<file path="config.mk">
export PLATFORM = ihp-sg13g2
export DESIGN_NAME = udp_cmos_rev
export DESIGN_NICKNAME = d
export VERILOG_FILES = /design/src/rtl/udp_cmos_rev.sv
export SDC_FILE = /design/constraint.sdc
export NUM_CORES = 1
export LEC_CHECK = 0
export BUFFER_PORTS_ARGS = -buffer_cell sg13g2_buf_2
export CAP_MARGIN = 20
export CORE_ASPECT_RATIO = 2
export CORE_UTILIZATION = 25
export DETAILED_ROUTE_END_ITERATION = 10
export PLACE_DENSITY = 0.39
export SLEW_MARGIN = 5
export SYNTH_ARGS = -nofsm -noshare
export SYNTH_HDL_FRONTEND = slang
export SYNTH_SLANG_ARGS = --single-unit
</file>
<file path="constraint.sdc">
create_clock -name clk -period 3.23 [get_ports clk]
set_input_delay 0.969 -clock clk [delete_from_list [all_inputs] [get_ports clk]]
set_output_delay 0.969 -clock clk [all_outputs]
set_load 0.01 [all_outputs]
</file>
<file path="src/rtl/udp_cmos_rev.sv">
// rtl/udp_cmos_rev.sv - GMII UDP image-line receiver with MAC/IP/port filter; define UDP_RX_CRC_EN to check the FCS
module udp_cmos_rev #(
    parameter logic [47:0] LOCAL_MAC  = 48'h00_11_22_33_44_55,
    parameter logic [31:0] LOCAL_IP   = 32'hC0_A8_01_0A,
    parameter logic [15:0] LOCAL_PORT = 16'd1234
) (
    input  logic        clk,
    input  logic        rst,
    input  logic        gmii_rx_dv,
    input  logic [7:0]  gmii_rxd,
    output logic [7:0]  pix_data,
    output logic        pix_valid,
    output logic        line_first,
    output logic        line_last,
    output logic        line_done,
    output logic        line_ok,
    output logic [47:0] src_mac,
    output logic [31:0] src_ip,
    output logic [15:0] rx_pkt_cnt
);

    typedef enum logic [2:0] {
        IDLE, PREAMBLE, ETH_HDR, IP_HDR, UDP_HDR, PAYLOAD, TAIL, DROP
    } state_t;

    state_t      state;
    logic [15:0] cnt;
    logic [15:0] pay_len;
    logic [7:0]  len_hi;
    logic [2:0]  pre_cnt;
    logic [1:0]  flag;
    logic        mac_loc, mac_bc;
    logic [47:0] sh_mac;
    logic [31:0] sh_ip;
    logic        armed;
    logic [7:0]  mac_byte, ip_byte;
    logic        mac_loc_n, mac_bc_n;
    logic        crc_ok;

    always_comb begin
        mac_byte = 8'h00;
        case (cnt[2:0])
            3'd0: mac_byte = LOCAL_MAC[47:40];
            3'd1: mac_byte = LOCAL_MAC[39:32];
            3'd2: mac_byte = LOCAL_MAC[31:24];
            3'd3: mac_byte = LOCAL_MAC[23:16];
            3'd4: mac_byte = LOCAL_MAC[15:8];
            3'd5: mac_byte = LOCAL_MAC[7:0];
            default: mac_byte = 8'h00;
        endcase
        ip_byte = 8'h00;
        case (cnt[1:0])
            2'd0: ip_byte = LOCAL_IP[31:24];
            2'd1: ip_byte = LOCAL_IP[23:16];
            2'd2: ip_byte = LOCAL_IP[15:8];
            default: ip_byte = LOCAL_IP[7:0];
        endcase
        mac_loc_n = mac_loc && (gmii_rxd == mac_byte);
        mac_bc_n  = mac_bc && (gmii_rxd == 8'hFF);
    end

`ifdef UDP_RX_CRC_EN
    logic [31:0] crc;

    function automatic logic [31:0] crc_next(input logic [31:0] c_in, input logic [7:0] d);
        logic [31:0] c;
        c = c_in ^ {24'h0, d};
        for (int k = 0; k < 8; k++)
            c = c[0] ? ((c >> 1) ^ 32'hEDB88320) : (c >> 1);
        return c;
    endfunction

    always_ff @(posedge clk) begin
        if (rst || state == PREAMBLE)
            crc <= 32'hFFFF_FFFF;
        else if (gmii_rx_dv && state inside {ETH_HDR, IP_HDR, UDP_HDR, PAYLOAD, TAIL})
            crc <= crc_next(crc, gmii_rxd);
    end

    // The LSB-first register holds the bit-reversed form of residue 0xC704DD7B
    assign crc_ok = (crc == 32'hDEBB20E3);
`else
    assign crc_ok = 1'b1;
`endif

    always_ff @(posedge clk) begin
        if (rst) begin
            state      <= IDLE;
            cnt        <= '0;
            pay_len    <= '0;
            len_hi     <= '0;
            pre_cnt    <= '0;
            flag       <= '0;
            mac_loc    <= 1'b0;
            mac_bc     <= 1'b0;
            sh_mac     <= '0;
            sh_ip      <= '0;
            armed      <= 1'b0;
            pix_data   <= '0;
            pix_valid  <= 1'b0;
            line_first <= 1'b0;
            line_last  <= 1'b0;
            line_done  <= 1'b0;
            line_ok    <= 1'b0;
            src_mac    <= '0;
            src_ip     <= '0;
            rx_pkt_cnt <= '0;
        end else begin
            pix_valid  <= 1'b0;
            line_first <= 1'b0;
            line_last  <= 1'b0;
            line_done  <= 1'b0;
            line_ok    <= 1'b0;
            cnt        <= cnt + 16'd1;
            if (!gmii_rx_dv)
                armed <= 1'b1;
            case (state)
                IDLE: begin
                    if (gmii_rx_dv) begin
                        if (armed && gmii_rxd == 8'h55) begin
                            state   <= PREAMBLE;
                            pre_cnt <= 3'd1;
                        end else begin
                            state <= DROP;
                        end
                    end
                end
                PREAMBLE: begin
                    if (!gmii_rx_dv)
                        state <= IDLE;
                    else if (gmii_rxd == 8'h55) begin
                        if (pre_cnt != 3'd7)
                            pre_cnt <= pre_cnt + 3'd1;
                    end else if (gmii_rxd == 8'hD5 && pre_cnt >= 3'd6) begin
                        state   <= ETH_HDR;
                        cnt     <= '0;
                        mac_loc <= 1'b1;
                        mac_bc  <= 1'b1;
                    end else
                        state <= DROP;
                end
                ETH_HDR: begin
                    if (!gmii_rx_dv)
                        state <= IDLE;
                    else if (cnt <= 16'd5) begin
                        mac_loc <= mac_loc_n;
                        mac_bc  <= mac_bc_n;
                        if (cnt == 16'd5 && !(mac_loc_n || mac_bc_n))
                            state <= DROP;
                    end else if (cnt <= 16'd11)
                        sh_mac <= {sh_mac[39:0], gmii_rxd};
                    else if (cnt == 16'd12) begin
                        if (gmii_rxd != 8'h08)
                            state <= DROP;
                    end else if (gmii_rxd != 8'h00)
                        state <= DROP;
                    else begin
                        state <= IP_HDR;
                        cnt   <= '0;
                    end
                end
                IP_HDR: begin
                    if (!gmii_rx_dv)
                        state <= IDLE;
                    else if ((cnt == 16'd0 && gmii_rxd != 8'h45) || (cnt == 16'd9 && gmii_rxd != 8'h11))
                        state <= DROP;
                    else if (cnt >= 16'd12 && cnt <= 16'd15)
                        sh_ip <= {sh_ip[23:0], gmii_rxd};
                    else if (cnt >= 16'd16) begin
                        if (gmii_rxd != ip_byte)
                            state <= DROP;
                        else if (cnt == 16'd19) begin
                            state <= UDP_HDR;
                            cnt   <= '0;
                        end
                    end
                end
                UDP_HDR: begin
                    if (!gmii_rx_dv)
                        state <= IDLE;
                    else if ((cnt == 16'd2 && gmii_rxd != LOCAL_PORT[15:8]) ||
                             (cnt == 16'd3 && gmii_rxd != LOCAL_PORT[7:0]))
                        state <= DROP;
                    else if (cnt == 16'd4)
                        len_hi <= gmii_rxd;
                    else if (cnt == 16'd5) begin
                        if ({len_hi, gmii_rxd} < 16'd9)
                            state <= DROP;
                        pay_len <= {len_hi, gmii_rxd} - 16'd8;
                    end else if (cnt == 16'd7) begin
                        state <= PAYLOAD;
                        cnt   <= '0;
                    end
                end
                PAYLOAD: begin
                    if (!gmii_rx_dv) begin
                        state     <= IDLE;
                        line_done <= 1'b1;
                    end else begin
                        if (cnt == 16'd0)
                            flag <= gmii_rxd[1:0];
                        else begin
                            pix_valid  <= 1'b1;
                            pix_data   <= gmii_rxd;
                            line_first <= (cnt == 16'd1) && flag[0];
                            line_last  <= (cnt == 16'd1) && flag[1];
                        end
                        if (cnt == pay_len - 16'd1)
                            state <= TAIL;
                    end
                end
                TAIL: begin
                    if (!gmii_rx_dv) begin
                        state     <= IDLE;
                        line_done <= 1'b1;
                        line_ok   <= crc_ok;
                        src_mac   <= sh_mac;
                        src_ip    <= sh_ip;
                        if (crc_ok)
                            rx_pkt_cnt <= rx_pkt_cnt + 16'd1;
                    end
                end
                default: begin
                    if (!gmii_rx_dv)
                        state <= IDLE;
                end
            endcase
        end
    end

endmodule
</file>
== After elaboration in Yosys (flattened, before gate mapping) ==
Cells that the tools add are included.

* $add $sub $neg: 5
* Magnitude comparators: 7
* Bitwise operators: 9
* Reductions and logical operators: 37
* Equality and inequality tests: 55
* Multiplexer cells: 67

{| class="wikitable"
|+ Operators by type and width
! kind !! number
|-
| 2-to-1 mux 16 bit || 19
|-
| 2-to-1 mux 3 bit || 32
|-
| one-hot mux 16 bit (4 select lines) || 1
|-
| equality test 16 x 3 -> 1 bit (second input constant) || 3
|-
| one-hot mux 7 bit (5 select lines) || 1
|-
| adder 16 x 1 -> 16 bit (second input constant) || 2
|-
| equality test 16 x 2 -> 1 bit (second input constant) || 2
|-
| equality test 16 x 4 -> 1 bit (second input constant) || 2
|-
| <= comparator 16 x 4 -> 1 bit (second input constant) || 2
|-
| one-hot mux 8 bit (3 select lines) || 1
|-
| != test 4 bit (second input constant) || 5
|-
| != test 5 bit (second input constant) || 4
|-
| != test 2 bit (second input constant) || 9
|-
| one-hot mux 3 bit (6 select lines) || 1
|-
| equality test 16 x 1 -> 1 bit (second input constant) || 1
|-
| equality test 16 bit || 1
|-
| equality test 16 x 5 -> 1 bit (second input constant) || 1
|-
| equality test 8 bit (second input constant) || 2
|-
| greater-or-equal comparator 16 x 4 -> 1 bit (second input constant) || 1
|-
| greater-or-equal comparator 16 x 5 -> 1 bit (second input constant) || 1
|-
| <= comparator 16 x 3 -> 1 bit (second input constant) || 1
|-
| zero test 16 bit || 1
|-
| less-than comparator 16 x 4 -> 1 bit (second input constant) || 1
|-
| subtractor 16 x 1 -> 16 bit (second input constant) || 1
|-
| 38 further kinds || 85
|}

* Flip-flop bits (word level): 240
* Output and inout bits: 109

== Depth between registers and ports, before layout ==
Gate-level depths: netlist (run 1).

* Word-level depth: 11
* Mapped depth: 11

== Worst setup path after synthesis (run 1) ==
Ideal clock, no wire load.

* Kind: in2reg
* From: input gmii_rxd[0]
* To: register state[0]
* Arrival: 1980 ps
* Setup slack: 1112 ps
* Stages on the path: 8
* Required time: 3092 ps
* Buffers on the path: 1
* Cells stage by stage: buf_4 nor4_2 nand4_1 and3_1 nor4_1 or3_1 nor4_1 a221oi_1

* Longest elaborated chain between the ends: 7
* Elaborated cells between the ends (all ways): 44

{| class="wikitable"
|+ Ends and longest elaborated chain
! what !! RTL line !! source
|-
| from (decl) || 10 || <nowiki>input logic [7:0] gmii_rxd,</nowiki>
|-
| parallel branches: the longest is 7 deep, another holds less-than comparator 16 x 4 -> 1 bit || - ||
|-
| to (signal assigned) || 121 || <nowiki>state <= PREAMBLE;</nowiki>
|-
| to (signal assigned) || 164 || <nowiki>state <= IDLE;</nowiki>
|-
| to (signal assigned) || 166 || <nowiki>state <= DROP;</nowiki>
|-
| to (decl) || 26 || <nowiki>state_t state;</nowiki>
|}

Several ways; the timed one is not identified. The select of a mux whose other input is x is not followed.
A chain may end at the register's enable or synchronous reset.

== Final worst setup path (run 1) ==
Same ends and word-level chain as after synthesis.

==> impl_metrics.py, run 1 <==
metrics = {
    "run_status": {
        "outcome": "finished, final reports clean",
    },
    "timing": {
        "hold_violations": 0,
        "worstMarginPinSlew_ns": 0.5496,
        "drv_slew": 0,
        "max_freq_mhz": 418.1,
        "fin_crit_ns": 2.392,
        "setup_tns_ns": 0,
        "setup_violations": 0,
        "worst_clock_skew_ns": 0.009845,
        "rsz0062_at_grt": "false",
        "fin_crit_sh": 0.7406,
        "maxSlewHeadroom": 0.7808,
        "drv_fanout": 0,
    },
    "clocking": {
        "root_buffer": "buf_16",
        "cts_resized": 0,
        "cts_buffer_depth": 3,
        "cts.hold.buffers_added": 0,
        "postCtsSetupRepairBufs": 0,
        "clock_sinks": 240,
        "clk_latency_ns": 0.27,
        "cts_tree": "built",
        "cts_max_level": 3,
        "numCtsBuffers": 39,
        "clk_pin_slew_ns": 0.02,
    },
    "floorplan": {
        "fp.coreArea_um2": 88210,
        "num_rows": 111,
        "io_pins": 120,
        "fp.dieArea_um2": 112200,
        "initial_core_util": 0.2517,
        "tap_cells": 0,
        "dieHeight_um": 456.5,
        "die_width_um": 245.7,
    },
    "pwr": {
        "irDropWorstVdd_mv": 4.209,
        "p_per_area_nw_per_um2": 283.9,
        "internal_power_mw": 6.128,
        "finalPower_mw": 7.521,
        "pwr-share-seq": 0.548,
        "swShare": 0.1847,
        "leakagePower_nw": 3940,
        "pwr-share-clk": 0.375,
        "power_switching_mw": 1.389,
        "share_comb_of_total_power": 0.077,
    },
    "critical_path": {
        "critical_path_required_ns": 3.36,
        "endpoint_kind": "flop",
        "regToRegSetupSlack_ns": 0.91,
        "critPathArrivalTime_ns": 2.52,
        "reg2reg_to": "sh_mac[29]$_SDFFE_PP0P_",
        "r2r_start": "cnt[14]$_SDFF_PP0_",
        "r2r_cells": 8,
        "crit_fanout": 7,
        "critPathKind": "in2reg",
        "start_kind": "input port",
    },
    "logic_synthesis": {
        "yosys.area.top_type": "dfrbpq_1",
        "synth_ff_type": "dfrbpq_1",
        "yosysTopAreaCellShare": 0.5295,
        "syn_inst": 1354,
        "netlist_area_um2": 22200,
        "yosysUniqueCellTypes": 38,
        "ys_ff_latch": 240,
        "ys_top_cells_by_area": "dfrbpq_1, nand2_1, a21oi_1, nor2_1, buf_1",
        "yosysWarningCount": 1,
        "syn_avg_cell_area_um2": 16.40,
        "seq_area_frac_synth": 0.5295,
    },
    "finish": {
        "nNetsFinal": 1775,
        "final_cell_area_um2": 26500,
        "syn2layout_area_growth_pct": 19.33,
        "layout_commonest_cell": "nand2_1",
        "drive_above_1_share": 0.1315,
        "diodes": 0,
        "final_cell_mix": "nand2_1, dfrbpq_1, tiehi",
    },
    "global_route": {
        "grt_usage": 0.06255,
        "grt_pass1_vias": 10390,
        "antenna_found_initial": 0,
        "grt_first_pass_wirelength_um": 78890,
        "grt_max_degree": 9,
        "grt-ovfl-total": 0,
    },
    "routing": {
        "drt-total-wl_um": 52620,
        "wl_per_cell_um": 29.83,
        "viasPerCell": 5.600,
        "vias": 9878,
        "drtIter0Drc": 460,
        "drtPass1Iterations": 4,
        "ant_nets": 0,
        "drc": 0,
    },
    "placed_design": {
        "portBuffers": 119,
        "routabilityCongestion": 0.4988,
        "dpl.hpwl_um": 42100,
        "dpl_cell_area_um2": 24640,
    },
    "min_path": {
        "worstHoldStart": "flag[1]$_SDFFE_PP0P_",
        "min_path_cells": 1,
        "hold_end": "line_last$_SDFF_PP0_",
        "hold_path.class": "reg2reg",
    },
    "flow_run": {
        "max-cap-violations": 0,
    },
}
cell usage after synthesis, drive strengths merged, types with 7 or more instances:
library cell and n:
or4 8, nand2 384, o21ai 20, inv 14, xor2 23, nor4 27, a21oi 208, xnor2 21
mux2 7, and2 18, dfrbpq 240, and3 11, nor2b 24, or2 18, and4 7, buf 116
nand4 19, nor2 79, a22oi 7, nand2b 25, nor3 29, a21o 7, nand3 24
worst max-delay path by stage:
stage,cells past startpoint,endpoint,slack [ns],startpoint
after floorplan,8,state[0]$_SDFFE_PP0P_,1.11,gmii_rxd[0]
after global placement,9,state[0]$_SDFFE_PP0P_,0.64,gmii_rxd[0]
after detailed placement,9,state[0]$_SDFFE_PP0P_,0.58,gmii_rxd[0]
after CTS,8,sh_mac[45]$_SDFFE_PP0P_,0.85,cnt[13]$_SDFF_PP0_
after global routing,8,sh_mac[45]$_SDFFE_PP0P_,0.64,cnt[13]$_SDFF_PP0_
final,9,state[0]$_SDFFE_PP0P_,0.84,gmii_rxd[0]
critical path, stage by stage:
cell and delay (ns):
buf_2 0.09, buf_1 0.17, nor4_2 0.25, nand4_1 0.17, and3_1 0.15, nor4_1 0.34, or3_1 0.20, nor4_1 0.05
a221oi_1 0.13
flip-flops by register name, summed over array words and instances, names as in the netlist, 2 cells and up:
register and count:
rx_pkt_cnt 16, cnt 16, src_ip 32, flag 2
len_hi 8, sh_ip 32, pix_data 8, sh_mac 48
pre_cnt 3, src_mac 48, state 3, pay_len 16
power groups by stage:
stage / Clock (mW) / Sequential [mW] / Combinational [mW]
after floorplan: 0 / 4.13 / 0.436
after global placement: 0 / 4.16 / 0.589
after detailed placement: 0 / 4.16 / 0.578
after CTS: 2.88 / 4.12 / 0.580
after global routing: 2.99 / 4.13 / 0.654
final: 2.82 / 4.12 / 0.581
layout make-up:
type                    count  area, um2
multi-input cells         983       9032
flip-flops and latches    240      11760
tie cells                 240       1742
repair buffers            246       2029
clock buffers              41       1860
inverters                  14      76.20
fillers                  6010      61720
through the flow:
stage,cells,setup WS [ns],hold WS (ns),util
after floorplan,1593,1.112,0.2548,-
after global placement,1723,0.6448,0.2726,0.2793
after detailed placement,1723,0.5839,0.2684,0.2793
after CTS,1764,0.8457,0.2739,0.3004
after global routing,1764,0.6403,0.2893,0.3004
final,1764,0.8380,0.2734,0.3004
per-layer routing:
| metal | routed length [um] | share of wire | vias up | GRT usage |
|---|---|---|---|---|
| Metal5 | 0 | 0 | - | 0 |
| Metal4 | 1675 | 0.032 | 0 | 0.002352 |
| Metal3 | 19630 | 0.37 | 175 | 0.08256 |
| Metal2 | 31310 | 0.60 | 4410 | 0.1758 |
| Metal1 | - | - | 5293 | - |
cell families after synthesis:
kind of cell	Yosys count	synth area share
AND/OR/NAND/NOR	684	0.2621
flip-flops	240	0.5295
other	1	0.0003269
buffers and inverters	130	0.06341
AO/OA/AOI/OAI	248	0.1101
multiplexers	7	0.005720
XOR/XNOR	44	0.02876
No activity file was read; power rests on OpenSTA's default activity.
==> inputs of run 2 (changes only) <==
==> constraint.sdc (replaced) <==
create_clock -name clk -period 2.3 [get_ports clk]
set_input_delay 0.69 -clock clk [delete_from_list [all_inputs] [get_ports clk]]
set_output_delay 0.69 -clock clk [all_outputs]
set_load 0.01 [all_outputs]
==> impl_metrics.py, run 2 (synthesis results as in run 1) <==
metrics = {
    "pwr": {
        "pwr-share-clk": 0.373,
        "p_per_area_nw_per_um2": 392.0,
        "power_switching_mw": 1.956,
        "share_comb_of_total_power": 0.080,
        "irDropWorstVdd_mv": 8.156,
        "swShare": 0.1847,
        "internal_power_mw": 8.632,
        "pwr-share-seq": 0.547,
        "leakagePower_nw": 3920,
    },
    "critical_path": {
        "cpPeakStageDelay_ns": 0.34,
        "regToRegSetupSlack_ns": 0.24,
        "start_kind": "flop",
        "critPathArrivalTime_ns": 2.20,
        "slowest_stage": "nand3_1",
        "cp_num_buf_inv": 2,
        "crit_fanout": 8,
        "cpMostUsedCell": "buf_2",
        "cp.depth": 9,
        "endpoint_kind": "flop",
        "crit_chain": "nor4_2, nand3_1, nor2_2, and3_2, and3_1, buf_2, buf_2, nand2_1, a21oi_1",
        "r2r_cells": 9,
        "critPathTopFamily": "simple AND/OR/NAND/NOR gates",
        "critPathKind": "reg2reg",
        "critical_path_required_ns": 2.44,
    },
    "clocking": {
        "root_buffer": "buf_16",
        "postCtsSetupRepairBufs": 0,
        "cts_resized": 0,
        "cts_buffer_depth": 3,
        "numCtsBuffers": 39,
        "clk_pin_slew_ns": 0.03,
        "cts_max_level": 3,
        "cts_tree": "built",
        "cts.hold.buffers_added": 0,
        "clock_sinks": 240,
        "clk_latency_ns": 0.26,
    },
    "run_status": {
        "outcome": "finished, final reports clean",
    },
    "finish": {
        "final_cell_mix": "nand2_1, dfrbpq_1, tiehi",
        "multi_input_area_um2": 9032,
        "largest_registers": "sh_mac: 48 flops, src_mac: 48 flops",
        "drive_above_1_share": 0.1443,
        "layoutNonFillerInstCount": 1809,
        "nNetsFinal": 1820,
        "layout_commonest_cell": "nand2_1",
        "diodes": 0,
        "syn2layout_area_growth_pct": 21.68,
        "seq_area_um2": 11760,
        "nFillCells": 5954,
    },
    "global_route": {
        "metal2_usage": 0.1724,
        "top_usage_layer": "Metal2",
        "grt_pass1_vias": 10420,
        "grt_first_pass_wirelength_um": 78660,
        "antenna_found_initial": 3,
        "grt-ovfl-total": 0,
        "grt.metal3_usage": 0.08304,
        "grt_usage": 0.06231,
        "use_metal4": 0.003972,
        "grt_max_degree": 9,
    },
    "floorplan": {
        "num_rows": 111,
        "dieHeight_um": 456.5,
        "fp.coreArea_um2": 88210,
        "initial_core_util": 0.2517,
        "fp.dieArea_um2": 112200,
        "tap_cells": 0,
        "io_pins": 120,
        "die_width_um": 245.7,
    },
    "routing": {
        "drc": 0,
        "drt-total-wl_um": 52510,
        "drtPass1Iterations": 4,
        "vias": 10030,
        "ant_nets": 0,
        "drtIter0Drc": 442,
        "viasPerCell": 5.547,
        "wl_per_cell_um": 29.02,
    },
    "flow_run": {
        "max-cap-violations": 0,
    },
    "timing": {
        "drv_fanout": 0,
        "setup_tns_ns": 0,
        "fin_crit_sh": 0.8973,
        "drv_slew": 0,
        "worstMarginPinSlew_ns": 0.3660,
        "worst_clock_skew_ns": 0.006424,
        "fin_crit_ns": 2.064,
        "hold_violations": 0,
        "rsz0062_at_grt": "false",
        "max_freq_mhz": 484.5,
        "maxSlewHeadroom": 0.8540,
        "setup_violations": 0,
    },
    "placed_design": {
        "dpl.hpwl_um": 42050,
        "routabilityCongestion": 0.5184,
        "place_inst": 1768,
        "portBuffers": 119,
    },
    "min_path": {
        "hold_path.class": "reg2reg",
        "min_path_cells": 1,
    },
}
==> run 2: cell count changes in the layout (fill, tap and decap cells not counted), sizes merged <==
cell | previous run | this run
buf | 287 | 332
==> run 2: final timing paths <==
path,from,to
worst min register to register,flag[0]$_SDFFE_PP0P_,line_first$_SDFF_PP0_
worst max-delay path,cnt[13]$_SDFF_PP0_,sh_mac[8]$_SDFFE_PP0P_
worst max register to register,cnt[13]$_SDFF_PP0_,sh_mac[8]$_SDFFE_PP0P_
worst min-delay path,flag[0]$_SDFFE_PP0P_,line_first$_SDFF_PP0_
==> run 2: layer usage <==
| layer | part of all wire | wire length [um] |
|---|---|---|
| Metal5 | 0 | 0 |
| Metal4 | 0.041 | 2158 |
| Metal3 | 0.38 | 19740 |
| Metal2 | 0.58 | 30600 |
==> run 2: power by group through the flow <==
| stage | Clock, mW | Sequential (mW) | Combinational [mW] |
|---|---|---|---|
| after floorplan | 0 | 5.80 | 0.612 |
| after global placement | 0 | 5.84 | 0.860 |
| after detailed placement | 0 | 5.84 | 0.843 |
| after CTS | 4.04 | 5.79 | 0.847 |
| after global routing | 4.21 | 5.79 | 0.946 |
| final | 3.95 | 5.79 | 0.847 |
==> run 2: final cells by class <==
class                   instances  share of cell area
flip-flops and latches        240              0.4352
clock buffers                  41             0.06883
multi-input cells             983              0.3343
repair buffers                291             0.09442
inverters                      14            0.002820
tie cells                     240             0.06447
==> run 2: stage by stage <==
stage / utilization / hold slack, ns / cell area, um2 / power, mW / setup WS [ns]
2_1_floorplan: - / 0.2548 / 23940 / 6.416 / 0.4606
3_3_place_gp: 0.2852 / 0.2699 / 25160 / 6.697 / 0.1275
5_1_grt: 0.3063 / 0.2878 / 27020 / 10.95 / 0.01701
3_5_place_dp: 0.2852 / 0.2651 / 25160 / 6.681 / 0.1320
4_1_cts: 0.3063 / 0.2764 / 27020 / 10.68 / 0.1779
6_report: 0.3063 / 0.2746 / 27020 / 10.59 / 0.2361
